`src/rtl/muldiv_pkg.sv`:
```
// Shared constants for the iterative multiply/divide unit: default width,
// MulFunct bit positions and the FSM state encoding.
package muldiv_pkg;

  localparam int WIDTH_DEF = 32;

  localparam int MF_LONG   = 2;
  localparam int MF_SIGNED = 1;

  localparam logic [1:0] ST_IDLE = 2'd0;
  localparam logic [1:0] ST_CALC = 2'd1;
  localparam logic [1:0] ST_FIX  = 2'd2;
  localparam logic [1:0] ST_DONE = 2'd3;

  typedef enum logic [1:0] {
    IDLE = ST_IDLE,
    CALC = ST_CALC,
    FIX  = ST_FIX,
    DONE = ST_DONE
  } state_t;

endpackage

```
`src/rtl/muldiv_if.sv`:
```
// Request/response bundle between the main controller (master) and the
// multiply/divide unit (slave).
interface muldiv_if
  import muldiv_pkg::*;
#(
  parameter int WIDTH = WIDTH_DEF
);

  logic             start;
  logic             IsDiv;
  logic [2:0]       MulFunct;
  logic [WIDTH-1:0] SrcA;
  logic [WIDTH-1:0] SrcB;
  logic             busy;
  logic             done;
  logic [WIDTH-1:0] ResultLo;
  logic [WIDTH-1:0] ResultHi;
  logic             DivZero;

  modport master (
    output start, IsDiv, MulFunct, SrcA, SrcB,
    input  busy, done, ResultLo, ResultHi, DivZero
  );

  modport slave (
    input  start, IsDiv, MulFunct, SrcA, SrcB,
    output busy, done, ResultLo, ResultHi, DivZero
  );

endinterface

```
`src/rtl/muldiv_signfix.sv`:
```
// Conditional two's-complement negate; used both to take operand magnitudes
// and to restore the sign of products, quotients and remainders.
module muldiv_signfix #(
  parameter int W = 32
) (
  input  logic         neg,
  input  logic [W-1:0] din,
  output logic [W-1:0] dout
);

  assign dout = neg ? (~din + W'(1)) : din;

endmodule

```
`src/rtl/muldiv_unit.sv`:
```
// Iterative radix-2 shift-add multiplier and restoring divider (WIDTH cycles).
// Divide hardware is built only when MULDIV_DIV_EN is defined.
module muldiv_unit
  import muldiv_pkg::*;
#(
  parameter  int WIDTH = WIDTH_DEF,
  localparam int CNT_W = $clog2(WIDTH) + 1
) (
  input  logic    clk,
  input  logic    reset,
  muldiv_if.slave bus
);

  state_t           state, state_nxt;
  logic [CNT_W-1:0] cnt;
  logic [WIDTH-1:0] acc_hi, acc_lo, operand_b;
  logic             op_long, sign_a, sign_b;
  logic [WIDTH-1:0] result_lo, result_hi;
  logic             div_zero;

  logic             a_neg, b_neg, quick_done, last_iter;
  logic [WIDTH-1:0] abs_a, abs_b;
  logic [WIDTH:0]   mul_sum;
  logic [WIDTH-1:0] step_hi, step_lo;
  logic [2*WIDTH-1:0] prod_fixed;
  logic             mf_rsvd_unused;

`ifdef MULDIV_DIV_EN
  logic             op_div;
  logic [WIDTH:0]   div_shift, div_diff;
  logic             div_ge;
  logic [WIDTH-1:0] quot_fixed, rem_fixed;
`endif

  assign mf_rsvd_unused = bus.MulFunct[0];

  assign a_neg     = bus.MulFunct[MF_SIGNED] & bus.SrcA[WIDTH-1];
  assign b_neg     = bus.MulFunct[MF_SIGNED] & bus.SrcB[WIDTH-1];
  assign last_iter = (cnt == CNT_W'(WIDTH - 1));

`ifdef MULDIV_DIV_EN
  assign quick_done = bus.IsDiv && (bus.SrcB == '0);
`else
  // Without divide hardware every divide request completes immediately.
  assign quick_done = bus.IsDiv;
`endif

  muldiv_signfix #(.W(WIDTH)) u_abs_a (.neg(a_neg), .din(bus.SrcA), .dout(abs_a));
  muldiv_signfix #(.W(WIDTH)) u_abs_b (.neg(b_neg), .din(bus.SrcB), .dout(abs_b));

  muldiv_signfix #(.W(2*WIDTH)) u_fix_prod (
    .neg (sign_a ^ sign_b),
    .din ({acc_hi, acc_lo}),
    .dout(prod_fixed)
  );

`ifdef MULDIV_DIV_EN
  muldiv_signfix #(.W(WIDTH)) u_fix_quot (
    .neg(sign_a ^ sign_b), .din(acc_lo), .dout(quot_fixed)
  );
  // Truncating division: the remainder follows the dividend's sign.
  muldiv_signfix #(.W(WIDTH)) u_fix_rem (
    .neg(sign_a), .din(acc_hi), .dout(rem_fixed)
  );
`endif

  // One iteration. Multiply: {acc_hi,acc_lo} holds partial product and the
  // remaining multiplier bits. Divide: acc_hi is the partial remainder and
  // acc_lo shifts dividend bits out while quotient bits shift in.
  always_comb begin
    mul_sum = {1'b0, acc_hi} + (acc_lo[0] ? {1'b0, operand_b} : '0);
    step_hi = mul_sum[WIDTH:1];
    step_lo = {mul_sum[0], acc_lo[WIDTH-1:1]};
`ifdef MULDIV_DIV_EN
    div_shift = {acc_hi, acc_lo[WIDTH-1]};
    div_ge    = (div_shift >= {1'b0, operand_b});
    div_diff  = div_shift - {1'b0, operand_b};
    if (op_div) begin
      step_hi = div_ge ? div_diff[WIDTH-1:0] : div_shift[WIDTH-1:0];
      step_lo = {acc_lo[WIDTH-2:0], div_ge};
    end
`endif
  end

  always_ff @(posedge clk or posedge reset) begin
    // NOTE: clocked state uses non-blocking assignments so every register
    // samples pre-edge values regardless of statement order.
    if (reset) state <= IDLE;
    else       state <= state_nxt;
  end

  always_comb begin
    // NOTE: defaults first so every path assigns every output; no latches.
    state_nxt = state;
    bus.busy  = (state != IDLE);
    bus.done  = (state == DONE);
    case (state)
      IDLE:    if (bus.start) state_nxt = quick_done ? DONE : CALC;
      CALC:    if (last_iter) state_nxt = FIX;
      FIX:     state_nxt = DONE;
      DONE:    state_nxt = IDLE;
      default: state_nxt = IDLE;
    endcase
  end

  always_ff @(posedge clk or posedge reset) begin
    if (reset) begin
      cnt       <= '0;
      acc_hi    <= '0;
      acc_lo    <= '0;
      operand_b <= '0;
      op_long   <= 1'b0;
      sign_a    <= 1'b0;
      sign_b    <= 1'b0;
      result_lo <= '0;
      result_hi <= '0;
      div_zero  <= 1'b0;
`ifdef MULDIV_DIV_EN
      op_div    <= 1'b0;
`endif
    end else begin
      case (state)
        IDLE: if (bus.start) begin
          div_zero <= 1'b0;
          op_long  <= bus.MulFunct[MF_LONG];
          sign_a   <= a_neg;
          sign_b   <= b_neg;
          cnt      <= '0;
          acc_hi   <= '0;
`ifdef MULDIV_DIV_EN
          op_div    <= bus.IsDiv;
          acc_lo    <= bus.IsDiv ? abs_a : abs_b;
          operand_b <= bus.IsDiv ? abs_b : abs_a;
          if (quick_done) begin
            result_lo <= '0;
            result_hi <= bus.SrcA;
            div_zero  <= 1'b1;
          end
`else
          acc_lo    <= abs_b;
          operand_b <= abs_a;
          if (quick_done) begin
            result_lo <= '0;
            result_hi <= '0;
          end
`endif
        end
        CALC: begin
          cnt    <= cnt + CNT_W'(1);
          acc_hi <= step_hi;
          acc_lo <= step_lo;
        end
        FIX: begin
`ifdef MULDIV_DIV_EN
          if (op_div) begin
            result_lo <= quot_fixed;
            result_hi <= rem_fixed;
          end else
`endif
          begin
            result_lo <= prod_fixed[WIDTH-1:0];
            result_hi <= op_long ? prod_fixed[2*WIDTH-1:WIDTH] : '0;
          end
        end
        default: ;
      endcase
    end
  end

  assign bus.ResultLo = result_lo;
  assign bus.ResultHi = result_hi;
  assign bus.DivZero  = div_zero;

endmodule
```
`src/flat_wrapper.sv`:
```
// flat-port wrapper written by rule: the top's interface ports become plain ports
module muldiv_unit_flat import muldiv_pkg::*;
#(
  parameter  int WIDTH = WIDTH_DEF,
  localparam int CNT_W = $clog2(WIDTH) + 1
)
  (clk, reset, bus_start, bus_IsDiv, bus_MulFunct, bus_SrcA, bus_SrcB, bus_busy, bus_done, bus_ResultLo, bus_ResultHi, bus_DivZero);
  muldiv_if #(.WIDTH(WIDTH)) bus_i ();
  input  logic clk;
  input  logic reset;
  input wire logic [$bits(bus_i.start)-1:0] bus_start;
  input wire logic [$bits(bus_i.IsDiv)-1:0] bus_IsDiv;
  input wire logic [$bits(bus_i.MulFunct)-1:0] bus_MulFunct;
  input wire logic [$bits(bus_i.SrcA)-1:0] bus_SrcA;
  input wire logic [$bits(bus_i.SrcB)-1:0] bus_SrcB;
  output wire logic [$bits(bus_i.busy)-1:0] bus_busy;
  output wire logic [$bits(bus_i.done)-1:0] bus_done;
  output wire logic [$bits(bus_i.ResultLo)-1:0] bus_ResultLo;
  output wire logic [$bits(bus_i.ResultHi)-1:0] bus_ResultHi;
  output wire logic [$bits(bus_i.DivZero)-1:0] bus_DivZero;
  assign bus_i.start = bus_start;
  assign bus_i.IsDiv = bus_IsDiv;
  assign bus_i.MulFunct = bus_MulFunct;
  assign bus_i.SrcA = bus_SrcA;
  assign bus_i.SrcB = bus_SrcB;
  assign bus_busy = bus_i.busy;
  assign bus_done = bus_i.done;
  assign bus_ResultLo = bus_i.ResultLo;
  assign bus_ResultHi = bus_i.ResultHi;
  assign bus_DivZero = bus_i.DivZero;
  muldiv_unit #(.WIDTH(WIDTH)) u_core (.clk(clk), .reset(reset), .bus(bus_i));
endmodule
```
`config.mk`:
```
export PLATFORM = ihp-sg13g2
export DESIGN_NAME = muldiv_unit_flat
export DESIGN_NICKNAME = d
export VERILOG_FILES = /design/src/rtl/muldiv_pkg.sv /design/src/rtl/muldiv_if.sv /design/src/rtl/muldiv_signfix.sv /design/src/rtl/muldiv_unit.sv /design/src/flat_wrapper.sv
export SDC_FILE = /design/constraint.sdc
export NUM_CORES = 1
export LEC_CHECK = 0
export ABC_AREA = 1
export ABC_CLOCK_PERIOD_IN_PS = 8690
export BUFFER_PORTS_ARGS = -buffer_cell sg13g2_buf_2
export CAP_MARGIN = 30
export CORE_MARGIN = 30
export CORE_UTILIZATION = 40
export CTS_BUF_LIST = sg13g2_buf_8
export DETAILED_ROUTE_END_ITERATION = 10
export PLACE_DENSITY = 0.68
export SLEW_MARGIN = 30
export SYNTH_ARGS = -nofsm -noshare
export SYNTH_HDL_FRONTEND = slang
export SYNTH_SLANG_ARGS = --single-unit
```
`constraint.sdc`:
```
create_clock -name clk -period 8.69 [get_ports clk]
set_input_delay 0 -clock clk [delete_from_list [all_inputs] [get_ports clk]]
set_output_delay 0 -clock clk [all_outputs]
set_load 0.005 [all_outputs]
```
`ihp-sg13g2_excerpts/config.mk`:
```
# From ihp-sg13g2/config.mk (excerpt)
# A value set with ?= is a default, which the design's own settings replace.
export DONT_USE_CELLS += \
sg13g2_lgcp_1 \
sg13g2_sighold \
sg13g2_slgcp_1 \
sg13g2_dfrbp_2
export MIN_ROUTING_LAYER    ?= Metal2
export MAX_ROUTING_LAYER    ?= Metal5
```
`ihp-sg13g2_excerpts/tech.lef`:
```
# From ihp-sg13g2/lef/sg13g2_tech.lef (excerpt)
LAYER Metal1
  TYPE ROUTING ;
  DIRECTION HORIZONTAL ;
  PITCH 0.42 ;
  WIDTH 0.16 ;
END Metal1
LAYER Metal2
  TYPE ROUTING ;
  DIRECTION VERTICAL ;
  PITCH 0.48 ;
  WIDTH 0.20 ;
END Metal2
LAYER Metal3
  TYPE ROUTING ;
  DIRECTION HORIZONTAL ;
  PITCH 0.42 ;
  WIDTH 0.20 ;
END Metal3
LAYER Metal4
  TYPE ROUTING ;
  DIRECTION VERTICAL ;
  PITCH 0.48 ;
  WIDTH 0.20 ;
END Metal4
LAYER Metal5
  TYPE ROUTING ;
  DIRECTION HORIZONTAL ;
  PITCH 0.42 ;
  WIDTH 0.20 ;
END Metal5
# From ihp-sg13g2/lef/sg13g2_stdcell.lef (excerpt)
SITE CoreSite
  CLASS CORE ;
  SIZE 0.48 BY 3.78 ;
END CoreSite
```
`ihp-sg13g2_excerpts/setRC.tcl`:
```
# From ihp-sg13g2/setRC.tcl (excerpt)
# Resistance in kohm and capacitance in pF, per um of wire. Final timing uses extracted values instead.
set_layer_rc -layer Metal2 -resistance 2.53519E-03 -capacitance 1.69121E-04
set_layer_rc -layer Metal3 -resistance 1.54329E-03 -capacitance 1.82832E-04
set_layer_rc -layer Metal4 -resistance 6.31424E-04 -capacitance 1.66454E-04
set_layer_rc -layer Metal5 -resistance 6.84051E-04 -capacitance 8.57431E-05
set_wire_rc -signal -resistance 2.07259E-03 -capacitance 1.73072E-04
set_wire_rc -clock -resistance 2.48603E-03 -capacitance 1.44812E-04
```
`ihp-sg13g2_excerpts/cells.lib`:
```
/* Excerpt of the cell library that the flow read, with its values unchanged. Cells: for some kinds
   of gate, the type with the most total area after synthesis (run 1). Some cells of the worst setup
   path after layout (run 1) are included. Delay tables are given for some arcs of that path, cut to
   the rows and columns near its slews and loads. Further tables are examples, with their first few
   index points only. Everything else is left out. */
/* ihp-sg13g2/lib/sg13g2_stdcell_typ_1p20V_25C.lib */
library (sg13g2_stdcell_typ_1p20V_25C) {
  delay_model : table_lookup;
  capacitive_load_unit (1,pf);
  leakage_power_unit : "1pW";
  time_unit : "1ns";
  voltage_unit : "1V";
  nom_temperature : 25;
  nom_voltage : 1.2;
  operating_conditions (sg13g2_stdcell_typ_1p20V_25C) {
    process : 1;
    temperature : 25;
    voltage : 1.2;
  }
  power_lut_template (POWER_7x7ds1) {
    variable_1 : input_transition_time;
    variable_2 : total_output_net_capacitance;
  }
  lu_table_template (TIMING_DELAY_7x7ds1) {
    variable_1 : input_net_transition;
    variable_2 : total_output_net_capacitance;
  }
  power_lut_template (passive_POWER_7x1ds1) {
    variable_1 : input_transition_time;
  }
  cell (sg13g2_dfrbpq_1) {
    area : 48.9888;
    cell_leakage_power : 510.516;
    pin (Q) {
      direction : "output";
      function : "IQ";
      max_capacitance : 0.3;
      timing () {
        related_pin : "CLK";
        timing_sense : non_unate;
        timing_type : rising_edge;
        cell_fall (TIMING_DELAY_7x7ds1) {
          index_1 ("0.0186, 0.0966, 0.174");
          index_2 ("0.001, 0.0234, 0.039");
          values ( \
            "0.154285, 0.209118, 0.243731", \
            "0.191894, 0.246853, 0.281603", \
            "0.217177, 0.272107, 0.306819" \
          );
        }
      }
    }
    pin (CLK) {
      direction : "input";
      capacitance : 0.00276968;
      internal_power () {
        rise_power (passive_POWER_7x1ds1) {
          index_1 ("0.0186, 0.0966, 0.174");
          values ( \
            "0.0110468, 0.0106605, 0.0106869" \
          );
        }
      }
    }
    pin (D) {
      direction : "input";
      capacitance : 0.00141962;
    }
    pin (RESET_B) {
      direction : "input";
      capacitance : 0.00508666;
    }
    ff (IQ,IQN) {
      clear : "RESET_B'";
      clocked_on : "CLK";
      next_state : "D";
    }
  }
  cell (sg13g2_nand2_1) {
    area : 7.2576;
    cell_leakage_power : 81.2456;
    pin (Y) {
      direction : "output";
      function : "!(A*B)";
      max_capacitance : 0.3;
      timing () {
        related_pin : "A";
        timing_sense : negative_unate;
        timing_type : combinational;
        cell_rise (TIMING_DELAY_7x7ds1) {
          index_1 ("0.0186, 0.0966");
          index_2 ("0.001, 0.0234");
          values ( \
            "0.022718, 0.0868603", \
            "0.0437056, 0.129513" \
          );
        }
      }
    }
    pin (A) {
      direction : "input";
      capacitance : 0.00288593;
    }
    pin (B) {
      direction : "input";
      capacitance : 0.00297812;
    }
  }
  cell (sg13g2_nand2_2) {
    area : 10.8864;
    pin (Y) {
      direction : "output";
      function : "!(A*B)";
      max_capacitance : 0.6;
      timing () {
        related_pin : "A";
        timing_sense : negative_unate;
        timing_type : combinational;
        cell_rise (TIMING_DELAY_7x7ds1) {
          index_1 ("0.0186, 0.0966, 0.174, 0.3294");
          index_2 ("0.001, 0.0468");
          values ( \
            "0.0204448, 0.0866931", \
            "0.0389719, 0.129352", \
            "0.0479238, 0.162963", \
            "0.0586559, 0.215349" \
          );
        }
        cell_fall (TIMING_DELAY_7x7ds1) {
          index_1 ("0.0186, 0.0966, 0.174");
          index_2 ("0.001, 0.0468");
          values ( \
            "0.027759, 0.128487", \
            "0.0486642, 0.169885", \
            "0.0604594, 0.205843" \
          );
        }
      }
    }
    pin (A) {
      direction : "input";
      capacitance : 0.00559162;
    }
    pin (B) {
      direction : "input";
      capacitance : 0.00571313;
    }
  }
  cell (sg13g2_nand4_1) {
    area : 10.8864;
    pin (Y) {
      direction : "output";
      function : "!(A*B*C*D)";
      max_capacitance : 0.3;
      timing () {
        related_pin : "A";
        timing_sense : negative_unate;
        timing_type : combinational;
        cell_fall (TIMING_DELAY_7x7ds1) {
          index_1 ("0.0966, 0.174, 0.3294");
          index_2 ("0.001, 0.0234");
          values ( \
            "0.0832838, 0.269501", \
            "0.101703, 0.302745", \
            "0.128065, 0.362824" \
          );
        }
      }
    }
    pin (A) {
      direction : "input";
      capacitance : 0.00287103;
    }
    pin (B) {
      direction : "input";
      capacitance : 0.00301034;
    }
    pin (C) {
      direction : "input";
      capacitance : 0.00302907;
    }
    pin (D) {
      direction : "input";
      capacitance : 0.00299934;
    }
  }
  cell (sg13g2_nor2_2) {
    area : 10.8864;
    pin (Y) {
      direction : "output";
      function : "!(A+B)";
      max_capacitance : 0.3;
      timing () {
        related_pin : "B";
        timing_sense : negative_unate;
        timing_type : combinational;
        cell_rise (TIMING_DELAY_7x7ds1) {
          index_1 ("0.0186, 0.0966, 0.174");
          index_2 ("0.001, 0.0234, 0.039");
          values ( \
            "0.0310609, 0.0993172, 0.144975", \
            "0.0515849, 0.133242, 0.179925", \
            "0.062146, 0.161613, 0.212425" \
          );
        }
      }
    }
    pin (A) {
      direction : "input";
      capacitance : 0.00580332;
    }
    pin (B) {
      direction : "input";
      capacitance : 0.00560432;
    }
  }
  cell (sg13g2_o21ai_1) {
    area : 9.072;
    cell_leakage_power : 126.64;
    pin (Y) {
      direction : "output";
      function : "!((A1+A2)*B1)";
      max_capacitance : 0.3;
      internal_power () {
        related_pin : "B1";
        rise_power (POWER_7x7ds1) {
          index_1 ("0.0186, 0.0966");
          index_2 ("0.001, 0.0234, 0.039");
          values ( \
            "0.00172614, 0.00224959, 0.00224182", \
            "0.00156982, 0.00200902, 0.00204874" \
          );
        }
      }
    }
    pin (A1) {
      direction : "input";
      capacitance : 0.00337155;
    }
    pin (A2) {
      direction : "input";
      capacitance : 0.0033406;
    }
    pin (B1) {
      direction : "input";
      capacitance : 0.00320963;
    }
  }
}
```
== After elaboration in Yosys (flattened, before gate mapping) ==
Cells that the tools add are included.

* $add $sub $neg: 5
* Equal/unequal tests: 7
* Multiplexer cells: 19
* Bitwise logic cells: 6
* Reductions and logical operators: 8

{| class="wikitable"
|+ Operators with widths
! cell !! count
|-
| $mux 32 || 8
|-
| $pmux 32 s2 || 4
|-
| $add 32x1->32 const B || 2
|-
| $add 64x1->64 const B || 1
|-
| $mux 64 || 1
|-
| $not 32->32 || 2
|-
| $not 64->64 || 1
|-
| $add 32x33->33 || 1
|-
| $pmux 6 s2 || 1
|-
| $pmux 2 s4 || 1
|-
| $add 6x1->6 const B || 1
|-
| $eq 6x5->1 const B || 1
|-
| $mux 2 || 3
|-
| $mux 6 || 1
|-
| $reduce_and 2->1 || 3
|-
| $reduce_bool 2->1 || 3
|-
| $eq 2x2->1 const B || 2
|-
| $ne 2x2->1 const B || 2
|-
| $reduce_and 3->1 || 1
|-
| $and 1x1->1 || 2
|-
| $eq 2x1->1 const B || 1
|-
| $logic_not 2->1 || 1
|-
| $ne 2x1->1 const B || 1
|-
| $xor 1x1->1 || 1
|}

* Flip-flop bits (word level): 171
* Output and inout bits: 67
* Logic and storage cells: 55

== Longest topological paths before layout ==
Gate-level depths: netlist (run 1).

* Depth after elaboration: 5
* Gate-level depth with buffers: 36
* Depth with buffers taken out: 35

== By module ==
A second synthesis (run 1) with hierarchy kept.

* Cell total of the unflattened synthesis: 1572
* Area total of the unflattened synthesis: 20529.9 µm²

{| class="wikitable"
|+ Modules (own cells, without submodules)
! module !! instances !! cells each !! area each (µm²)
|-
| muldiv_unit || 1 || 1061 || 15656.4
|-
| muldiv_signfix (u_core.u_fix_prod) || 1 || 259 || 2525.6
|-
| muldiv_signfix (u_core.u_abs_a ...) || 2 || 126 || 1173.9
|}

== Worst setup path before layout (run 1) ==
Ideal clock, no wire load.

* Path kind: reg2reg
* Start: reg u_core.acc_lo[0]
* End: reg u_core.result_hi[31] (netlist: u_core.bus.ResultHi[31])
* Library setup time: 117 ps
* Arrival time: 3000 ps
* Required time: 8573 ps
* Slack: 5573 ps
* Stages on the path, launching flop included: 30
* Path buffers: 1
* Period minus slack after synthesis: 3117 ps
* Cell sequence: dfrbpq_1 buf_8 nor2_2 nand3_1 nor2_2 nand2_2 nor2_2 nand3_1 nor2_2 nand2_2 nor2_2 nand2_2 nor2_2 nand2_2 nor2_2 inv_2 nor2_2 nand3_1 nand2b_2 nor3_2 nand4_1 nor3_2 nand4_1 nor3_2 nand4_1 nand2_2 nand3_1 nand2_1 nand3_1 nand2_1

* Longest elaborated chain between the ends: 5

{| class="wikitable"
|+ Ends and longest elaborated chain
! item !! line !! text
|-
| start: declaration || muldiv_unit.sv:16 || <nowiki>logic [WIDTH-1:0] acc_hi, acc_lo, operand_b;</nowiki>
|-
| start signal: assignment || muldiv_unit.sv:140 || <nowiki>acc_lo <= abs_b;</nowiki>
|-
| start signal: assignment || muldiv_unit.sv:151 || <nowiki>acc_lo <= step_lo;</nowiki>
|-
| $not 64->64 || muldiv_signfix.sv:11 || <nowiki>assign dout = neg ? (~din + W'(1)) : din;</nowiki>
|-
| $add 64x1->64 || muldiv_signfix.sv:11 ||
|-
| $mux 64 || muldiv_signfix.sv:11 ||
|-
| $mux 32 || muldiv_unit.sv:162 || <nowiki>result_hi <= op_long ? prod_fixed[2*WIDTH-1:WIDTH] : '0;</nowiki>
|-
| $pmux 32 s2 || muldiv_unit.sv:122 || <nowiki>case (state)</nowiki>
|-
| end signal: assignment || muldiv_unit.sv:162 ||
|-
| end: declaration || muldiv_unit.sv:18 || <nowiki>logic [WIDTH-1:0] result_lo, result_hi;</nowiki>
|}

No other way between the ends.
A chain may end at the register's enable or synchronous reset.

== Worst setup path after layout (run 1) ==
Ends and elaborated chain as after synthesis.

== The excerpt's cells in the synthesized netlist (run 1) ==
{| class="wikitable"
|+ Cells by type
! library cell !! count !! total area (µm²)
|-
| dfrbpq_1 || 171 || 8377.1
|-
| o21ai_1 || 247 || 2240.8
|-
| nand2_1 || 229 || 1662.0
|-
| nor2_2 || 8 || 87.1
|-
| nand2_2 || 5 || 54.4
|-
| nand4_1 || 5 || 54.4
|-
| types not in the excerpt (27) || 833 || 7076.1
|-
| all cells || 1498 || 19551.9
|}

== Cell delays on the worst setup path of the routed design (run 1) ==
With extracted wires. A load is pins plus wire; the timer also models wire resistance, so a delay can differ from the table's value at that load.

* Path kind: reg2reg
* Clock arrival at the launching flip-flop: 0.3001 ns

{| class="wikitable"
|+ Arc by arc
! library cell !! pins !! edge in and out !! input wire delay (ns) !! input slew (ns) !! output load (pF) !! arc delay (ns)
|-
| dfrbpq_1 || CLK -> Q || rise -> fall || 0.0000 || 0.0247 || 0.0230 || 0.2109
|-
| nor2_2 || B -> Y || fall -> rise || 0.0005 || 0.0772 || 0.0159 || 0.0984
|-
| nand3_1 || A -> Y || rise -> fall || 0.0001 || 0.0880 || 0.0143 || 0.1535
|-
| nor2_2 || B -> Y || fall -> rise || 0.0002 || 0.1430 || 0.0146 || 0.1139
|-
| nand2_2 || A -> Y || rise -> fall || 0.0001 || 0.0945 || 0.0143 || 0.0830
|-
| nor2_2 || B -> Y || fall -> rise || 0.0001 || 0.0639 || 0.0178 || 0.1000
|-
| nand3_1 || A -> Y || rise -> fall || 0.0002 || 0.0940 || 0.0143 || 0.1562
|-
| nor2_2 || B -> Y || fall -> rise || 0.0001 || 0.1440 || 0.0147 || 0.1145
|-
| nand2_2 || A -> Y || rise -> fall || 0.0002 || 0.0951 || 0.0159 || 0.0875
|-
| nor2_2 || B -> Y || fall -> rise || 0.0002 || 0.0684 || 0.0152 || 0.0930
|-
| nand2_2 || A -> Y || rise -> fall || 0.0002 || 0.0844 || 0.0133 || 0.0771
|-
| nor2_2 || B -> Y || fall -> rise || 0.0001 || 0.0598 || 0.0140 || 0.0856
|-
| [... 5 more ...] || - || - || - || - || - || -
|-
| nand2b_2 || A_N -> Y || fall -> fall || 0.0002 || 0.1270 || 0.0183 || 0.1722
|-
| nor3_2 || C -> Y || fall -> rise || 0.0002 || 0.0735 || 0.0283 || 0.1882
|-
| nand4_1 || A -> Y || rise -> fall || 0.0006 || 0.2080 || 0.0197 || 0.2814
|-
| nor3_2 || C -> Y || fall -> rise || 0.0004 || 0.2624 || 0.0189 || 0.1933
|-
| nand4_1 || A -> Y || rise -> fall || 0.0003 || 0.1769 || 0.0224 || 0.2951
|-
| nor3_2 || C -> Y || fall -> rise || 0.0003 || 0.2840 || 0.0200 || 0.2044
|-
| nand4_1 || A -> Y || rise -> fall || 0.0005 || 0.1866 || 0.0100 || 0.1860
|-
| nand2_2 || A -> Y || fall -> rise || 0.0001 || 0.1655 || 0.0270 || 0.1104
|-
| nand3_1 || A -> Y || rise -> fall || 0.0004 || 0.0906 || 0.0042 || 0.0884
|-
| nand2_1 || A -> Y || fall -> rise || 0.0000 || 0.0691 || 0.0036 || 0.0455
|-
| nand3_1 || A -> Y || rise -> fall || 0.0000 || 0.0348 || 0.0083 || 0.0942
|-
| nand2_1 || A -> Y || fall -> rise || 0.0001 || 0.0964 || 0.0021 || 0.0479
|}

* Arrival time: 4.0143 ns
* Required time: 8.8812 ns
* Slack: 4.8669 ns

==> results of run 1 <==
==> cell families (layout without fill, tap and decap cells) <==
| kind of cell | count (synthesis) | in the layout | synth area share, % |
|---|---|---|---|
| AOI/OAI and AO/OA | 385 | 385 | 18.08 |
| xor gates and xnor gates | 76 | 76 | 5.642 |
| buffers and inverters | 260 | 553 | 8.036 |
| DFF | 171 | 171 | 42.85 |
| muxes | 1 | 1 | 0.09280 |
| other | 1 | 1 | 0.03712 |
| and+or+nand+nor | 604 | 604 | 25.27 |
==> where the power goes <==
part,switching (uW),internal (uW)
combinational,959,565
sequential,152,1560
clock,240,416
total,1350,2540
==> sequential cells by signal (all words and copies together), names as in the netlist <==
register / cells
u_core.operand_b: 32
u_core.bus.ResultLo: 32
u_core.sign_b: 1
u_core.acc_lo: 32
u_core.acc_hi: 32
u_core.sign_a: 1
u_core.bus.ResultHi: 32
u_core.state: 2
u_core.cnt: 6
u_core.op_long: 1
==> synth_stat cells <==
| cell | instances |
|---|---|
| buf_8 | 1 |
| nor2_1 | 156 |
| or2_1 | 2 |
| nor2b_1 | 19 |
| nand3b_1 | 19 |
| nor3_1 | 38 |
| xor2_1 | 22 |
| and2_1 | 5 |
| nand2_2 | 5 |
| a21oi_2 | 1 |
| nor4_1 | 3 |
| nand3_1 | 85 |
| or3_1 | 1 |
| nand2b_1 | 19 |
| nand2_1 | 229 |
| mux2_1 | 1 |
| a21o_1 | 6 |
| nor2_2 | 8 |
| and3_1 | 6 |
| xnor2_1 | 54 |
| a21oi_1 | 127 |
| nand2b_2 | 1 |
| o21ai_1 | 247 |
| a22oi_1 | 2 |
| inv_2 | 1 |
| nand4_1 | 5 |
| nor3_2 | 3 |
| dfrbpq_1 | 171 |
| inv_1 | 187 |
| buf_4 | 1 |
| a221oi_1 | 2 |
| buf_1 | 70 |
| tielo | 1 |
==> per-layer routing <==
metal / track usage [%] / routed length [um]
Metal4: 0.1552 / 1168
Metal5: 0 / 15
Metal3: 12.07 / 20110
Metal2: 16.86 / 22390
==> per-stage QoR <==
step / instance area [um^2] / instances
2_1_floorplan: 19550 / 1498
3_3_place_gp: 21070 / 1677
3_5_place_dp: 21070 / 1677
4_1_cts: 23140 / 1789
5_1_grt: 23170 / 1791
6_report: 23170 / 1791
==> worst paths after layout <==
| kind | start | to | slack, ns | cells past startpoint |
|---|---|---|---|---|
| worst max-delay path | u_core.acc_lo[0]$_DFFE_PP0P_ | u_core.bus.ResultHi[31]$_DFFE_PP0P_ | 4.87 | 28 |
| worst min-delay path | reset | u_core.bus.ResultLo[7]$_DFFE_PP0P_ | 0.009 | 2 |
| worst max register to register | u_core.acc_lo[0]$_DFFE_PP0P_ | u_core.bus.ResultHi[31]$_DFFE_PP0P_ | 4.87 | 28 |
| worst min register to register | u_core.bus.ResultLo[14]$_DFFE_PP0P_ | u_core.bus.ResultLo[14]$_DFFE_PP0P_ | 0.29 | 2 |
| max in group asynchronous | reset | u_core.bus.ResultHi[22]$_DFFE_PP0P_ | 7.03 | 9 |
| min in group clk | bus_SrcB[12] | u_core.acc_lo[12]$_DFFE_PP0P_ | 0.02 | 5 |
==> area by class of cell <==
class	count	area (um^2)	area share, %
tie cells	1	7.258	0.03132
clock buffers	49	1156	4.988
flip-flops and latches	171	8377	36.16
inverters	188	1025	4.424
multi-input cells	1066	9596	41.42
repair buffers	305	2948	12.73
clock inverters	11	59.88	0.2584
==> impl_metrics.yaml, run 1 <==
outcome:
  status: "finished, violations left"
  violations: "fanout limit"
worst_setup_path:
  crit_path_end_kind: "register"
  path_buf_inv: 1
  worstSetupStartpointType: "register"
  slowest_stage: "nand4_1"
  path_common_cell: "nor2_2"
  crit_type: "register to register"
  path_delay_family: "simple AND/OR/NAND/NOR gates"
  arrival_ns: 4.01
  path_max_fanout: 7
  cp.required_ns: 8.88
  max_stage_delay_ns: 0.30
die:
  core_area_um2: 48410
  start_util_pct: 40.39
  ios: 138
  num_rows: 58
  die_area_um2: 79010
  fp.dieW_um: 281.1
  die_h_um: 281.1
  taps: 0
timing:
  setup_tns_ns: 0
  drv_fanout: 1
  hold_viol_final: 0
  maxSlewHeadroom_pct: 88.03
  fin_crit_sh_pct: 43.99
  setup_viol: 0
  fin_worst_skew_ns: 0.007879
  worst_slack_ns: 4.867
  hold_ws_ns: 0.009087
  max_freq_ghz: 0.2616
  worst_pin_slew_ns: 0.3000
  rsz0062_at_grt: "false"
  min_period_ns: 3.823
  slew_violations: 0
global_route:
  grt_pass1_vias: 10570
  grt_usage_pct: 7.153
  grt_max_degree: 17
  overflow: 0
  grt_pass1_wl_um: 67610
  antenna_found_initial: 0
cts:
  cts_root_buf: "buf_8"
  hold_buffers: 52
  clk_pin_slew_ns: 0.03
  clk_latency_ns: 0.31
  h-tree-depth: 5
  cts_buffers: 49
  post-cts-setup-buffer-count: 0
  clock_sinks: 171
  cts_tree: "built"
  clock_path_buffers: 3
  post_cts_resized: 0
yosys:
  synth_cell_types: 33
  syn_area_um2: 19550
  syn_area_per_cell_um2: 13.05
  yosysTopAreaCell: "dfrbpq_1"
  yosys-top-cells-area: "dfrbpq_1 (43%), o21ai_1 (11%), nand2_1 (8.5%)"
  synth.yosys.warnings: 1
  syn_inst: 1498
  ys_ff_latch: 171
  syn_nets: 1569
  synth_seq_area_share_pct: 42.85
  synth.top_cell.area_share_pct: 42.85
hold_path:
  min-delay-path-class: "input pin to async pin"
final_layout:
  drive_gt1_share_pct: 11.33
  layout_commonest_cell: "o21ai_1"
  area_delta_synth_final_pct: 18.50
  n_antenna_cell: 0
  final_cell_mix: "o21ai_1 (247), nand2_1 (229), inv_1 (198)"
  fin_util_pct: 47.86
  nNetsFinal: 1853
  n_fill_cell: 2934
power:
  power_density_nw_per_um2: 168.1
  power.total_uw: 3894
  ir_drop_uv: 2655
  p_leak_uw: 1.697
detailed_routing:
  wl_per_cell_um: 24.39
  wl_um: 43680
  antenna_left: 0
  vias: 10520
  viasPerCell: 5.873
  drc: 0
  dr.pass1.iters: 4
  drtIter0Drc: 569
place:
  port_buffers: 135
  dp_hpwl_um: 35490
  dp_slack_ns: 4.883
  place.gp.congestion: 0.5318
job:
  max_cap_violations: 0
(Power assumes the default switching activity.)
==> inputs of run 2 (changes only) <==
--- a/config.mk
+++ b/config.mk
@@ -6,14 +6,14 @@
 export NUM_CORES = 1
 export LEC_CHECK = 0
 export ABC_AREA = 1
-export ABC_CLOCK_PERIOD_IN_PS = 8690
+export ABC_CLOCK_PERIOD_IN_PS = 3200
 export BUFFER_PORTS_ARGS = -buffer_cell sg13g2_buf_2
 export CAP_MARGIN = 30
 export CORE_MARGIN = 30
 export CORE_UTILIZATION = 40
 export CTS_BUF_LIST = sg13g2_buf_8
 export DETAILED_ROUTE_END_ITERATION = 10
-export PLACE_DENSITY = 0.68
+export PLACE_DENSITY = 0.7
 export SLEW_MARGIN = 30
 export SYNTH_ARGS = -nofsm -noshare
 export SYNTH_HDL_FRONTEND = slang
==> constraint.sdc (replaced) <==
create_clock -name clk -period 3.2 [get_ports clk]
set_input_delay 0 -clock clk [delete_from_list [all_inputs] [get_ports clk]]
set_output_delay 0 -clock clk [all_outputs]
set_load 0.005 [all_outputs]
==> run 2 against run 1 <==
The flow still finishes with violations (fanout limit). Critical path depth up 1. Die area stayed put. Count of clock-buffer cells in the layout stayed put. Via count up 1.8%. Non-clock buffer count increased by 38. Register-to-register slack worse by 4.8 ns. Fmax rose by 23%. Sequential share of layout area down 0.73 points.
==> impl_metrics.yaml, run 2 (synthesis results as in run 1) <==
outcome:
  status: "finished, violations left"
  violations: "fanout limit"
global_route:
  grt_max_degree: 17
  grt.metal4_usage_pct: 0.3105
  overflow: 0
  grt-busiest-layer: "Metal2"
  grt_pass1_wl_um: 67740
  grt_use_metal2_pct: 16.56
  grt_pass1_vias: 10660
  antenna_found_initial: 0
  grt_usage_pct: 7.132
  grt_use_metal3_pct: 12.11
power:
  p_sw_uw: 3781
  switching_share_pct: 35.12
  power_density_nw_per_um2: 455.2
  power_frac_clock_pct: 16.6
  p_int_uw: 6985
  ir_drop_uv: 11920
  seq_power_share_pct: 43.3
  p_comb_share_pct: 40.2
  power.total_uw: 10770
  p_leak_uw: 1.668
final_layout:
  nNetsFinal: 1891
  n_fill_cell: 2925
  area_delta_synth_final_pct: 20.97
  n_antenna_cell: 0
  final_cell_area_um2: 23650
  layout_commonest_cell: "o21ai_1"
  drive_gt1_share_pct: 14.16
  final_cell_mix: "o21ai_1 (247), nand2_1 (216), inv_1 (191)"
place:
  dp_hpwl_um: 35770
  place.gp.congestion: 0.5341
  port_buffers: 135
  place_area_um2: 21120
detailed_routing:
  viasPerCell: 5.855
  wl_per_cell_um: 24.34
  drtIter0Drc: 601
  vias: 10710
  wl_um: 44530
  dr.pass1.iters: 5
  antenna_left: 0
  drc: 0
timing:
  hold_viol_final: 0
  hold_ws_ns: 0.02866
  min_period_ns: 3.108
  worst_pin_slew_ns: 0.3276
  maxSlewHeadroom_pct: 86.94
  slew_violations: 0
  setup_viol: 0
  rsz0062_at_grt: "true"
  fin_worst_skew_ns: 0.008739
  max_freq_ghz: 0.3218
  drv_fanout: 1
  fin_crit_sh_pct: 97.11
cts:
  clk_latency_ns: 0.31
  h-tree-depth: 5
  cts_tree: "built"
  clock_sinks: 171
  clock_path_buffers: 3
  cts_buffers: 49
  clk_pin_slew_ns: 0.03
  cts_root_buf: "buf_8"
die:
  core_area_um2: 48410
  taps: 0
  die_area_um2: 79010
  start_util_pct: 40.39
  ios: 138
  die_h_um: 281.1
  num_rows: 58
  fp.dieW_um: 281.1
worst_setup_path:
  slowest_stage: "dfrbpq_1"
  reg2regPathDepth: 29
  path_max_fanout: 4
  crit_type: "register to register"
  path_common_cell: "nor2_2"
  max_stage_delay_ns: 0.20
  worstSetupStartpointType: "register"
  cp.required_ns: 3.37
  crit_path_end_kind: "register"
  arrival_ns: 3.28
job:
  max_cap_violations: 0
hold_path:
  holdPathStages: 4
  min-delay-path-class: "input pin to register"
==> run 2: power by group through the flow <==
stage                     registers, uW  logic (uW)  clock network, uW
after detailed placement           4680        4090                  0
after global placement             4670        4010                  0
after global routing               4740        4850               1880
after CTS                          4660        4160               1780
after floorplan                    4560        2930                  0
final                              4660        4330               1780
==> run 2: critical path, delay by kind of cell, from the launching register on <==
kind / cells / cell delay [ns]
AND/OR/NAND/NOR: 23 / 2.24
buffers and inverters: 4 / 0.33
flip-flops: 1 / 0.20
AO/OA/AOI/OAI: 2 / 0.20
==> run 2: what timing repair did <==
item | in CTS | in global routing
setup buffers | 2 | 32
pin swaps | 0 | 14
endpoints found under the setup margin | 8 | 39
hold buffers | 52 | 0
endpoints found under the hold margin | 50 | 0
gates resized for setup | 0 | 55
==> run 2: stage by stage <==
stage               util [%]  TNS [ns]  cells  setup slack, ns
global route           48.86    -1.103   1829          -0.1747
detailed placement     43.63   -0.1103   1683         -0.04769
CTS                    47.93         0   1797         0.006216
floorplan                  -         0   1498          0.08270
global placement       43.63         0   1683          0.03151
finish                 48.86         0   1829          0.09237
==> run 2: path summary, 6_finish.rpt <==
| check | slack [ns] | from | endpoint |
|---|---|---|---|
| worst max register to register | 0.09 | u_core.acc_lo[3]$_DFFE_PP0P_ | u_core.bus.ResultHi[21]$_DFFE_PP0P_ |
| max in group asynchronous | 2.21 | reset | u_core.acc_hi[25]$_DFFE_PP0P_ |
| worst min-delay path | 0.03 | bus_SrcB[4] | u_core.acc_lo[4]$_DFFE_PP0P_ |
| worst min register to register | 0.29 | u_core.bus.ResultLo[28]$_DFFE_PP0P_ | u_core.bus.ResultLo[28]$_DFFE_PP0P_ |
| min in group asynchronous | 0.15 | reset | u_core.acc_lo[9]$_DFFE_PP0P_ |
| worst max-delay path | 0.09 | u_core.acc_lo[3]$_DFFE_PP0P_ | u_core.bus.ResultHi[21]$_DFFE_PP0P_ |
==> run 2: metal layers <==
metal   vias up  routed length [um]
Metal5        -                   6
Metal2     4798               22350
Metal4        2                1618
Metal1     5654                   -
Metal3      255               20550
==> run 2: final cells by class <==
| type | count | area [um^2] | area share, % |
|---|---|---|---|
| clock inverter | 11 | 59.88 | 0.2531 |
| clock buffer | 49 | 1156 | 4.886 |
| multi-input combinational | 1066 | 9783 | 41.36 |
| timing repair buffer | 343 | 3230 | 13.65 |
| inverter | 188 | 1038 | 4.388 |
| tie | 1 | 7.258 | 0.03068 |
| sequential | 171 | 8379 | 35.43 |
